$ cat src/rtl/mem_stage.sv
// mem_stage: MEM stage of the MIPS R2000 five-stage pipeline.
// Drives a request/acknowledge data-memory bus, stalls upstream while a
// transfer is outstanding, and registers the MEM/WB bundle.
// Optional feature macro: MEM_TIMEOUT_EN (bus-timeout abandon + sticky mem_err).
module mem_stage #(
    parameter int TIMEOUT_CYCLES = 16,
    parameter int CNT_W          = 5
) (
    input  logic        clk,
    input  logic        rst,
    input  logic [2:0]  m_MEM,
    input  logic [1:0]  wb_MEM,
    input  logic [31:0] res,
    input  logic [31:0] write_data_ex,
    input  logic [4:0]  write_register,
    input  logic        zero,
    output logic        dmem_req,
    output logic        dmem_we,
    output logic [31:0] dmem_addr,
    output logic [31:0] dmem_wdata,
    input  logic [31:0] dmem_rdata,
    input  logic        dmem_ack,
    output logic        mem_stall,
    output logic        branch_taken,
    output logic [1:0]  wb_WB,
    output logic [31:0] read_data_wb,
    output logic [31:0] alu_res_wb,
    output logic [4:0]  write_register_wb,
    output logic        mem_err
);

    typedef enum logic {IDLE = 1'b0, WAIT = 1'b1} state_t;

    state_t state, state_nxt;
    logic   access;
    logic   is_load;
    logic   load_done;
    logic   timeout;
    logic   abort_q;

    // The counter must be able to hold TIMEOUT_CYCLES-1.
    if ((1 << CNT_W) <= TIMEOUT_CYCLES) begin : g_cfg_check
        $error("mem_stage: CNT_W too narrow for TIMEOUT_CYCLES");
    end

    assign access       = m_MEM[1] | m_MEM[0];
    // With both bits set the access is a store, so it never returns data.
    assign is_load      = m_MEM[1] & ~m_MEM[0];
    assign dmem_we      = m_MEM[0];
    assign dmem_addr    = {res[31:2], 2'b00};
    assign dmem_wdata   = write_data_ex;
    assign branch_taken = m_MEM[2] & zero;

`ifdef MEM_TIMEOUT_EN
    logic [CNT_W-1:0] cnt;
    logic             mem_err_q;

    // Abandon decision: last WAIT cycle allowed without an ack.
    assign timeout = (state == WAIT) && !dmem_ack &&
                     (cnt == CNT_W'(TIMEOUT_CYCLES - 1));

    // Wait counter, one-cycle abort release and sticky error flag.
    // The timed-out instruction is still held upstream during the abort
    // cycle; with the request dropped it retires with read data 0.
    always_ff @(posedge clk or posedge rst) begin
        if (rst) begin
            cnt       <= '0;
            abort_q   <= 1'b0;
            mem_err_q <= 1'b0;
        end else begin
            abort_q <= timeout;
            if (timeout)
                mem_err_q <= 1'b1;
            if (state == WAIT && !dmem_ack && !timeout)
                cnt <= cnt + 1'b1;
            else
                cnt <= '0;
        end
    end

    assign mem_err = mem_err_q;
`else
    assign timeout = 1'b0;
    assign abort_q = 1'b0;
    assign mem_err = 1'b0;
`endif

    // FSM state register.
    always_ff @(posedge clk or posedge rst) begin
        if (rst)
            state <= IDLE;
        else
            state <= state_nxt;
    end

    // FSM next-state: enter WAIT on an un-acked request, leave on ack or abandon.
    always_comb begin
        state_nxt = state;
        case (state)
            IDLE:    if (mem_stall) state_nxt = WAIT;
            WAIT:    if (dmem_ack || timeout) state_nxt = IDLE;
            default: state_nxt = IDLE;
        endcase
    end

    // FSM outputs: bus request, stall and load-completion strobe.
    always_comb begin
        dmem_req = 1'b0;
        if (!rst && !abort_q)
            dmem_req = (state == WAIT) || access;
        mem_stall = dmem_req & ~dmem_ack;
        load_done = dmem_req & dmem_ack & is_load;
    end

    // MEM/WB register: bubble the WB controls while stalled, capture otherwise.
    always_ff @(posedge clk or posedge rst) begin
        if (rst) begin
            wb_WB             <= 2'b00;
            read_data_wb      <= 32'd0;
            alu_res_wb        <= 32'd0;
            write_register_wb <= 5'd0;
        end else if (mem_stall) begin
            wb_WB <= 2'b00;
        end else begin
            wb_WB             <= wb_MEM;
            alu_res_wb        <= res;
            write_register_wb <= write_register;
            read_data_wb      <= load_done ? dmem_rdata : 32'd0;
        end
    end

endmodule

$ cat config.mk
export PLATFORM = asap7
export DESIGN_NAME = mem_stage
export DESIGN_NICKNAME = d
export VERILOG_FILES = /design/src/rtl/mem_stage.sv
export SDC_FILE = /design/constraint.sdc
export NUM_CORES = 1
export LEC_CHECK = 0
export ABC_AREA = 1
export BUFFER_PORTS_ARGS = -buffer_cell BUFx2_ASAP7_75t_R
export CAP_MARGIN = 20
export CORE_UTILIZATION = 52
export CORNER = TC
export CTS_BUF_LIST = BUFx8_ASAP7_75t_R
export CTS_CLUSTER_SIZE = 16
export DETAILED_ROUTE_END_ITERATION = 16
export PLACE_DENSITY_LB_ADDON = 0.1
export SLEW_MARGIN = 20
export SYNTH_ARGS = -nofsm -noshare
export SYNTH_HDL_FRONTEND = slang
export SYNTH_SLANG_ARGS = --single-unit
$ cat constraint.sdc
# times in ps, capacitances in fF
create_clock -name clk -period 1032 [get_ports clk]
set_clock_uncertainty 20 [all_clocks]
set_input_delay 0 -clock clk [delete_from_list [all_inputs] [get_ports clk]]
set_output_delay 0 -clock clk [all_outputs]
set_load 1 [all_outputs]
==> results of run 1 <==
report_power, final:
part	switching [W]	internal [W]
combinational	0.0000329	0.0000312
clock	0.0000279	0.0000364
sequential	0.00000202	0.0000630
total	0.0000628	0.000131
cells by family after synthesis:
| kind of cell | share of synthesized area |
|---|---|
| buffers and inverters | 0.175 |
| other | 0.00142 |
| AND/OR/NAND/NOR | 0.244 |
| AO/OA/AOI/OAI | 0.136 |
| flip-flops | 0.443 |
state kept, by name, summed over array words and instances, names as in the netlist:
name and count:
write_register_wb 5, read_data_wb 32, alu_res_wb 32, state 1
wb_WB 2
Yosys cell counts, drive strengths merged:
master	number
NAND3	69
INV	75
NAND2	39
NOR2	2
AOI21	2
DFFASRHQN	72
OAI21	70
AND2	4
TIEHI	1
TIELO	1
BUF	93
critical path, cell delays in order (launching register included):
cell	delay (ps)
DFFASRHQNx1	72
AOI21x1	18
BUFx3	73
NAND2x1	110
BUFx3	70
AND2x2	35
BUFx2	17
final cells by class:
cell class	count	area, um^2
Inverter	75	3.31
Clock inverter	2	0.102
Fill cell	455	15.3
Sequential cell	72	27.3
Multi-Input combinational cell	186	23.4
Tap cell	78	2.27
Tie cell	75	3.28
Clock buffer	11	1.92
Timing Repair Buffer	497	36.8
stage by stage:
step	cell area, um^2	std cells	utilization
5_1_grt	98.4	996	0.865
3_5_place_dp	73.4	674	0.645
6_report	98.4	996	0.865
3_3_place_gp	73.4	674	0.645
2_1_floorplan	64.7	501	-
4_1_cts	85.6	827	0.753
repair_timing:
action,CTS,global route
hold endpoints to repair,104,69
setup buffers,0,0
hold buffers,140,167
metal layers:
layer / routed length, um / vias up
M6: 0 / 0
M1: - / 2156
M5: 86 / 0
M7: 0 / -
M2: 533 / 2933
M4: 241 / 117
M3: 890 / 458
worst paths after layout:
| path | from | to | slack, ps | cells past startpoint |
|---|---|---|---|---|
| min in group clk | write_data_ex[15] | dmem_wdata[15] | -5 | 1 |
| worst max-delay path | state | wb_WB[1] | 574 | 6 |
| worst min-delay path | rst | alu_res_wb[4] | -20 | 3 |
| worst max register to register | state | wb_WB[1] | 574 | 6 |
| worst min register to register | read_data_wb[4] | read_data_wb[4] | 36 | 1 |
| max in group asynchronous | rst | alu_res_wb[22] | 928 | 3 |
==> metrics.yaml, run 1 <==
synthesis:
  synth_top_area_cell: "DFFASRHQNx1"
  synth_top_area_frac: 0.443
  synthTopCellsByArea: "DFFASRHQNx1 (44%), NAND3x1 (18%), OAI21x1 (13%)"
  syn_avg_cell_area_um2: 0.144
  netlist_area_um2: 61.5
  ys_ff_latch: 72
  yosysWarnings: 1
  synth_cells: 428
  synthDistinctLibCells: 15
  ys_seq_area_frac: 0.443
worst_setup_path:
  cp_max_fo: 39
  worstSetupPathType: "reg2reg"
  required_ps: 1047
  start_kind: "register"
  arrival_ps: 473
  cp-end-kind: "register"
cts:
  cts_tree: "done"
  clkSlewWorstSetupHoldPaths_ps: 15
  cts_sinks: 72
  clock_latency_ps: 52
  cts_root_buffer: "BUFx8"
  numCtsBuffers: 9
  cts_resized: 0
  cts.path.max_buffers: 2
  htreeDepth: 3
timing:
  maxSlewHeadroom: 0.145
  tightest_slew_ps: 274
  max_clock_freq_mhz: 2180
  fin_tns_setup_ps: 0
  rsz0062_at_grt: "false"
  period_share: 0.444
  fin_hold_ws_ps: -20.0
  final-setup-viol-count: 0
  report.final.slew_viol_count: 0
  fin_ws_ps: 574
  hold_viol: 29
  finalCriticalPeriod_ps: 458
route:
  post-route-drc-count: 0
  wirelength_mm: 1.75
  drt_iter0_markers: 117
  firstDrtPassIters: 4
  ant_nets: 0
  num_vias: 5664
  viasPerCell: 5.69
  post_drt_wl_per_cell_um: 1.76
final_layout:
  synthToLayoutAreaGrowth_pct: 59.9
  final_common_cell: "BUFx2"
  layout_common_cells: "BUFx2 (489), INVx1 (74), DFFASRHQNx1 (72), TIEHIx1 (72), OAI21x1 (70)"
  antenna_cells: 0
  drive_gt1_frac: 0.561
  final_nets: 1026
floorplan:
  initial_core_util: 0.541
  die_width_um: 12.9
  die-area_um2: 166
  die_y_um: 12.9
  core-area_um2: 114
  rows: 39
  top_level_ports: 250
min_path:
  min_path_type: "in2async"
power_and_ir_drop:
  p_total_w: 0.000193
  power_per_cell_area_nw_per_um2: 1970
  ir_drop_mv: 1.28
  p_leak_nw: 72.1
grt:
  grt-busiest-layer: "M2"
  grt_pass1_vias: 4861
  grt_max_degree: 73
  use_m2: 0.213
  gr-total-overflow: 0
  grtUsagem3: 0.201
  grt_pass1_wl_mm: 2.25
  gr-usage-m4: 0.0558
  grtUsageTotal: 0.104
run:
  drv_cap: 0
placement:
  port_buffers: 182
  pre_cts_ws_ps: 565
  place_congestion: 0.547
  dp_hpwl_um: 943
outcome:
  outcome: "complete, but fails checks"
  violations: "hold timing"
Power figures use the tool's default switching activity.
==> inputs of run 2 (changes only) <==
Settings changed: CORE_UTILIZATION 52 to 49.
Clock period 1032 ps to 480 ps, I/O delays scaled along.
==> run 2 against run 1 <==
  * Final cell count up 0.70%
  * Register-to-register slack worse by 450 ps
  * Total power up 120%
  * The flow still finishes with violations (hold timing)
  * Clock power up 130%
  * Sequential cell count unchanged
  * Non-clock buffer count unchanged
  * Critical endpoint is now mem_stall
  * Global-route usage down 0.14 points
  * Clock-buffer cell count unchanged
  * Die area up 5.2%
  * Critical path depth unchanged
  * Wire length down 5.3%
  * Largest power group is now the clock network
==> metrics.yaml, run 2 (same netlist as run 1, synthesis figures left out) <==
grt:
  grtUsageTotal: 0.103
  grt_pass1_vias: 4872
  gr-total-overflow: 0
  grt_pass1_wl_mm: 2.32
  grt_max_degree: 73
route:
  post_drt_wl_per_cell_um: 1.65
  post-route-drc-count: 0
  firstDrtPassIters: 6
  wirelength_mm: 1.66
  drt_iter0_markers: 81
  m3_length_um: 805
  wirelength_m2_um: 559
  viasPerCell: 5.54
  ant_nets: 0
  dr_wl_m4_um: 185
  num_vias: 5558
final_layout:
  stdcell_area_um2: 98.4
  final_common_cell: "BUFx2"
  antenna_cells: 0
  layout_common_cells: "BUFx2 (490), INVx1 (73), DFFASRHQNx1 (72), TIEHIx1 (72), OAI21x1 (70)"
  top_regs: "alu_res_wb: 32 flops, read_data_wb: 32 flops, write_register_wb: 5 flops"
  fill_cells: 554
  drive_gt1_frac: 0.564
  synthToLayoutAreaGrowth_pct: 59.9
  final_nets: 1026
worst_setup_path:
  endpoint: "mem_stall"
  startpoint: "state"
  reg2reg_to: "wb_WB[1]"
  reg2regPathDepth: 6
  r2r-start: "state"
  worstSetupPathType: "reg2out"
  rrSetupSlack_ps: 119
  start_kind: "register"
  required_ps: 460
  arrival_ps: 363
  cp-end-kind: "output port"
  cp_max_fo: 39
floorplan:
  die-area_um2: 174
  top_level_ports: 250
  die_y_um: 13.2
  rows: 41
  core-area_um2: 124
  die_width_um: 13.2
  initial_core_util: 0.497
timing:
  final-setup-viol-count: 0
  fin_hold_ws_ps: -11.3
  max_clock_freq_mhz: 2610
  period_share: 0.798
  tightest_slew_ps: 243
  finalCriticalPeriod_ps: 383
  maxSlewHeadroom: 0.241
  hold_viol: 43
  rsz0062_at_grt: "false"
  fin_ws_ps: 96.9
  fin_tns_setup_ps: 0
  report.final.slew_viol_count: 0
min_path:
  min_path_type: "in2async"
cts:
  numCtsBuffers: 9
  cts.path.max_buffers: 2
  cts_root_buffer: "BUFx8"
  cts_setup_buffers: 0
  htreeDepth: 3
  cts_tree: "done"
  clock_latency_ps: 53
  cts_sinks: 72
  clkSlewWorstSetupHoldPaths_ps: 16
power_and_ir_drop:
  power_per_cell_area_nw_per_um2: 4310
  p_leak_nw: 72.6
  ir_drop_mv: 2.79
outcome:
  outcome: "complete, but fails checks"
  violations: "hold timing"
placement:
  place_congestion: 0.526
  port_buffers: 182
  postPlaceCellArea_um2: 73.7
  dp_hpwl_um: 950
  pre_cts_ws_ps: 161
run:
  drv_cap: 0
## run 2: cell count changes in the layout (fill, tap and decap cells not counted), sizes merged
cell  previous run  this run
INV             77        80
## run 2: timing repair
action / in CTS / in global routing
gates resized for setup: 0 / 0
hold buffers: 140 / 168
endpoints found under the hold margin: 103 / 68
## run 2: per-stage QoR
step / utilization / hold slack (ps) / instances / power, W
CTS: 0.696 / -55.7 / 835 / 0.000404
detailed placement: 0.595 / -20.0 / 679 / 0.000232
global route: 0.795 / -4.93 / 1003 / 0.000438
global placement: 0.595 / -20.0 / 679 / 0.000232
floorplan: - / -20.2 / 501 / 0.000209
finish: 0.795 / -11.3 / 1003 / 0.000424
## run 2: area by class of cell
class,instances,area (um^2),share of cell area
Clock inverter,5,0.365,0.00370
Clock buffer,11,1.92,0.0196
Tie cell,75,3.28,0.0333
Multi-Input combinational cell,186,23.4,0.238
Inverter,75,3.31,0.0336
Timing Repair Buffer,497,36.5,0.370
Tap cell,82,2.39,0.0243
Sequential cell,72,27.3,0.277
## run 2: worst min path at each step
stage                                  from               end  slack, ps  cells after the start
after global placement    write_data_ex[10]    dmem_wdata[10]        -20                      0
after global routing       write_data_ex[7]     dmem_wdata[7]         -5                      1
after detailed placement  write_data_ex[10]    dmem_wdata[10]        -20                      0
after CTS                         wb_MEM[1]          wb_WB[1]        -56                      2
final                                   rst  read_data_wb[15]        -11                      3
after floorplan                      res[0]     alu_res_wb[0]        -20                      2
## run 2: worst max-delay path, cell delays in order, from the launching register on
cell,delay [ps]
DFFASRHQNx1,72
AOI21x1,19
BUFx6f,39
NAND2x1,28
BUFx3,69
INVx1,19
BUFx2,24
## run 2: report_power, final
group	internal [W]	switching, W	total, W	leakage, nW
Clock	0.0000814	0.0000684	0.000150	3.01
Sequential	0.000135	0.00000421	0.000139	11.6
Combinational	0.0000652	0.0000695	0.000135	57.9
Total	0.000282	0.000142	0.000424	72.6
## run 2: routing by layer
layer / part of all wire / GRT usage
M5: 0.065 / 0.0567
M7: 0 / 0
M2: 0.34 / 0.214
M6: 0 / 0
M4: 0.11 / 0.0456
M3: 0.49 / 0.194
==> inputs of run 3 (changes only) <==
Settings changed: CORE_UTILIZATION 49 to 44.
Clock period 480 ps to 340 ps, I/O delays scaled along.
==> run 3 against run 2 <==
  * The run still ends with hold timing unresolved
  * Wire length fell by 1.5%
  * Utilization fell by 7.3 points
  * First-iteration DRC count rose by 17%
  * Total power rose by 33%
  * Clock-buffer cell count fell by 2
  * Cell area rose by 0.30%
  * Sequential power rose by 42%
  * Setup slack got worse by 38 ps
  * Global-route usage fell by 0.98 points
  * Largest cell class unchanged
==> metrics.yaml, run 3 (same netlist as run 1, synthesis figures left out) <==
placement:
  place_congestion: 0.555
  port_buffers: 182
  dp_hpwl_um: 962
power_and_ir_drop:
  p_leak_nw: 72.1
  combPwrFrac: 0.341
  seqPwrFrac: 0.349
  clkPwrFrac: 0.310
  switchingPower_w: 0.000187
  power_per_cell_area_nw_per_um2: 5730
  ir_drop_mv: 2.54
  swShare: 0.332
  p_total_w: 0.000565
  p_int_w: 0.000378
timing:
  fin_hold_ws_ps: -5.25
  rsz0062_at_grt: "false"
  report.final.slew_viol_count: 0
  max_clock_freq_mhz: 3550
  maxSlewHeadroom: 0.306
  hold_viol: 15
  final-setup-viol-count: 0
  fin_tns_setup_ps: 0
  period_share: 0.828
  tightest_slew_ps: 222
  finalCriticalPeriod_ps: 281
final_layout:
  final_nets: 1034
  antenna_cells: 0
  final_common_cell: "BUFx2"
  synthToLayoutAreaGrowth_pct: 60.4
  layout_common_cells: "BUFx2 (495), INVx1 (75), DFFASRHQNx1 (72), TIEHIx1 (72), OAI21x1 (70)"
  final_util: 0.722
  drive_gt1_frac: 0.564
  top_regs: "alu_res_wb: 32 flops, read_data_wb: 32 flops, write_register_wb: 5 flops"
grt:
  grtUsageTotal: 0.0929
  grt_pass1_wl_mm: 2.29
  grt_pass1_vias: 4883
  grt_max_degree: 73
  gr-total-overflow: 0
cts:
  cts_root_buffer: "BUFx8"
  htreeDepth: 3
  cts_tree: "done"
  clkSlewWorstSetupHoldPaths_ps: 15
  cts_resized: 0
  cts_hold_buf: 144
  numCtsBuffers: 9
  cts_setup_buffers: 0
  cts.path.max_buffers: 2
  clock_latency_ps: 53
  cts_sinks: 72
floorplan:
  die_width_um: 13.8
  die_y_um: 13.8
  initial_core_util: 0.450
  core-area_um2: 137
  top_level_ports: 250
  rows: 43
  die-area_um2: 191
worst_setup_path:
  reg2regPathDepth: 5
  required_ps: 320
  r2r-start: "state"
  cp_max_fo: 35
  reg2reg_to: "write_register_wb[2]"
  arrival_ps: 261
  worstSetupPathType: "reg2out"
  rrSetupSlack_ps: 66
  cp-end-kind: "output port"
  start_kind: "register"
min_path:
  holdPathStages: 1
  worstHoldStart: "write_data_ex[4]"
  min_path_type: "in2out"
  holdPathEnd: "dmem_wdata[4]"
route:
  drt_iter0_markers: 95
  wirelength_mm: 1.63
  post-route-drc-count: 0
  post_drt_wl_per_cell_um: 1.61
  ant_nets: 0
  firstDrtPassIters: 6
  viasPerCell: 5.64
  num_vias: 5708
outcome:
  violations: "hold timing"
  outcome: "complete, but fails checks"
run:
  drv_cap: 0
[run 3: changes by cell type in the layout (fill, tap and decap cells not counted), sizes merged]
cell	delta
BUF	+6
INV	-1
[run 3: how the worst max path moves through the flow]
stage / start / end / slack, ps / cells after the start
global placement: state / alu_res_wb[15] / 95 / 4
global route: state / mem_stall / 46 / 5
CTS: state / mem_stall / 60 / 5
detailed placement: state / alu_res_wb[17] / 90 / 4
finish: state / mem_stall / 59 / 5
floorplan: rst / alu_res_wb[10] / 74 / 6
[run 3: area by class of cell]
class,count,area [um^2]
fillers,711,38.0
repair buffers,505,37.1
flip-flops and latches,72,27.3
multi-input cells,186,23.4
inverters,75,3.31
tie cells,75,3.28
well taps,86,2.51
clock buffers,9,1.57
clock inverters,4,0.204
[run 3: power by group through the flow]
| stage | combinational (W) | clock (W) | sequential [W] |
|---|---|---|---|
| detailed placement | 0.000129 | 0 | 0.000201 |
| finish | 0.000193 | 0.000175 | 0.000197 |
| global placement | 0.000128 | 0 | 0.000201 |
| floorplan | 0.0000945 | 0 | 0.000200 |
| CTS | 0.000162 | 0.000178 | 0.000197 |
| global route | 0.000203 | 0.000187 | 0.000198 |
[run 3: metal layers]
layer | part of all wire | global-route usage | wire [um] | up-vias
M1 | - | - | - | 2172
M2 | 0.33 | 0.194 | 545 | 2968
M3 | 0.49 | 0.173 | 793 | 437
M4 | 0.12 | 0.0398 | 190 | 131
M5 | 0.063 | 0.0527 | 103 | 0
M6 | 0 | 0.00197 | 0 | 0
M7 | 0 | 0 | 0 | -
[run 3: through the flow]
stage | hold slack [ps] | std cells | worst slack, ps | area (um^2)
after global placement | -20.0 | 686 | 95.2 | 74.1
after floorplan | -20.2 | 501 | 73.7 | 64.7
final | -5.25 | 1012 | 58.6 | 98.7
after global routing | -4.69 | 1012 | 46.3 | 98.7
after detailed placement | -20.0 | 686 | 90.1 | 74.1
after CTS | -55.2 | 843 | 60.2 | 86.4
[run 3: worst max-delay path, stage by stage, from the launching register on]
cell	delay, ps
DFFASRHQNx1	72
AOI21x1	24
NAND2x1	18
BUFx6f	42
INVx1	16
BUFx2	23
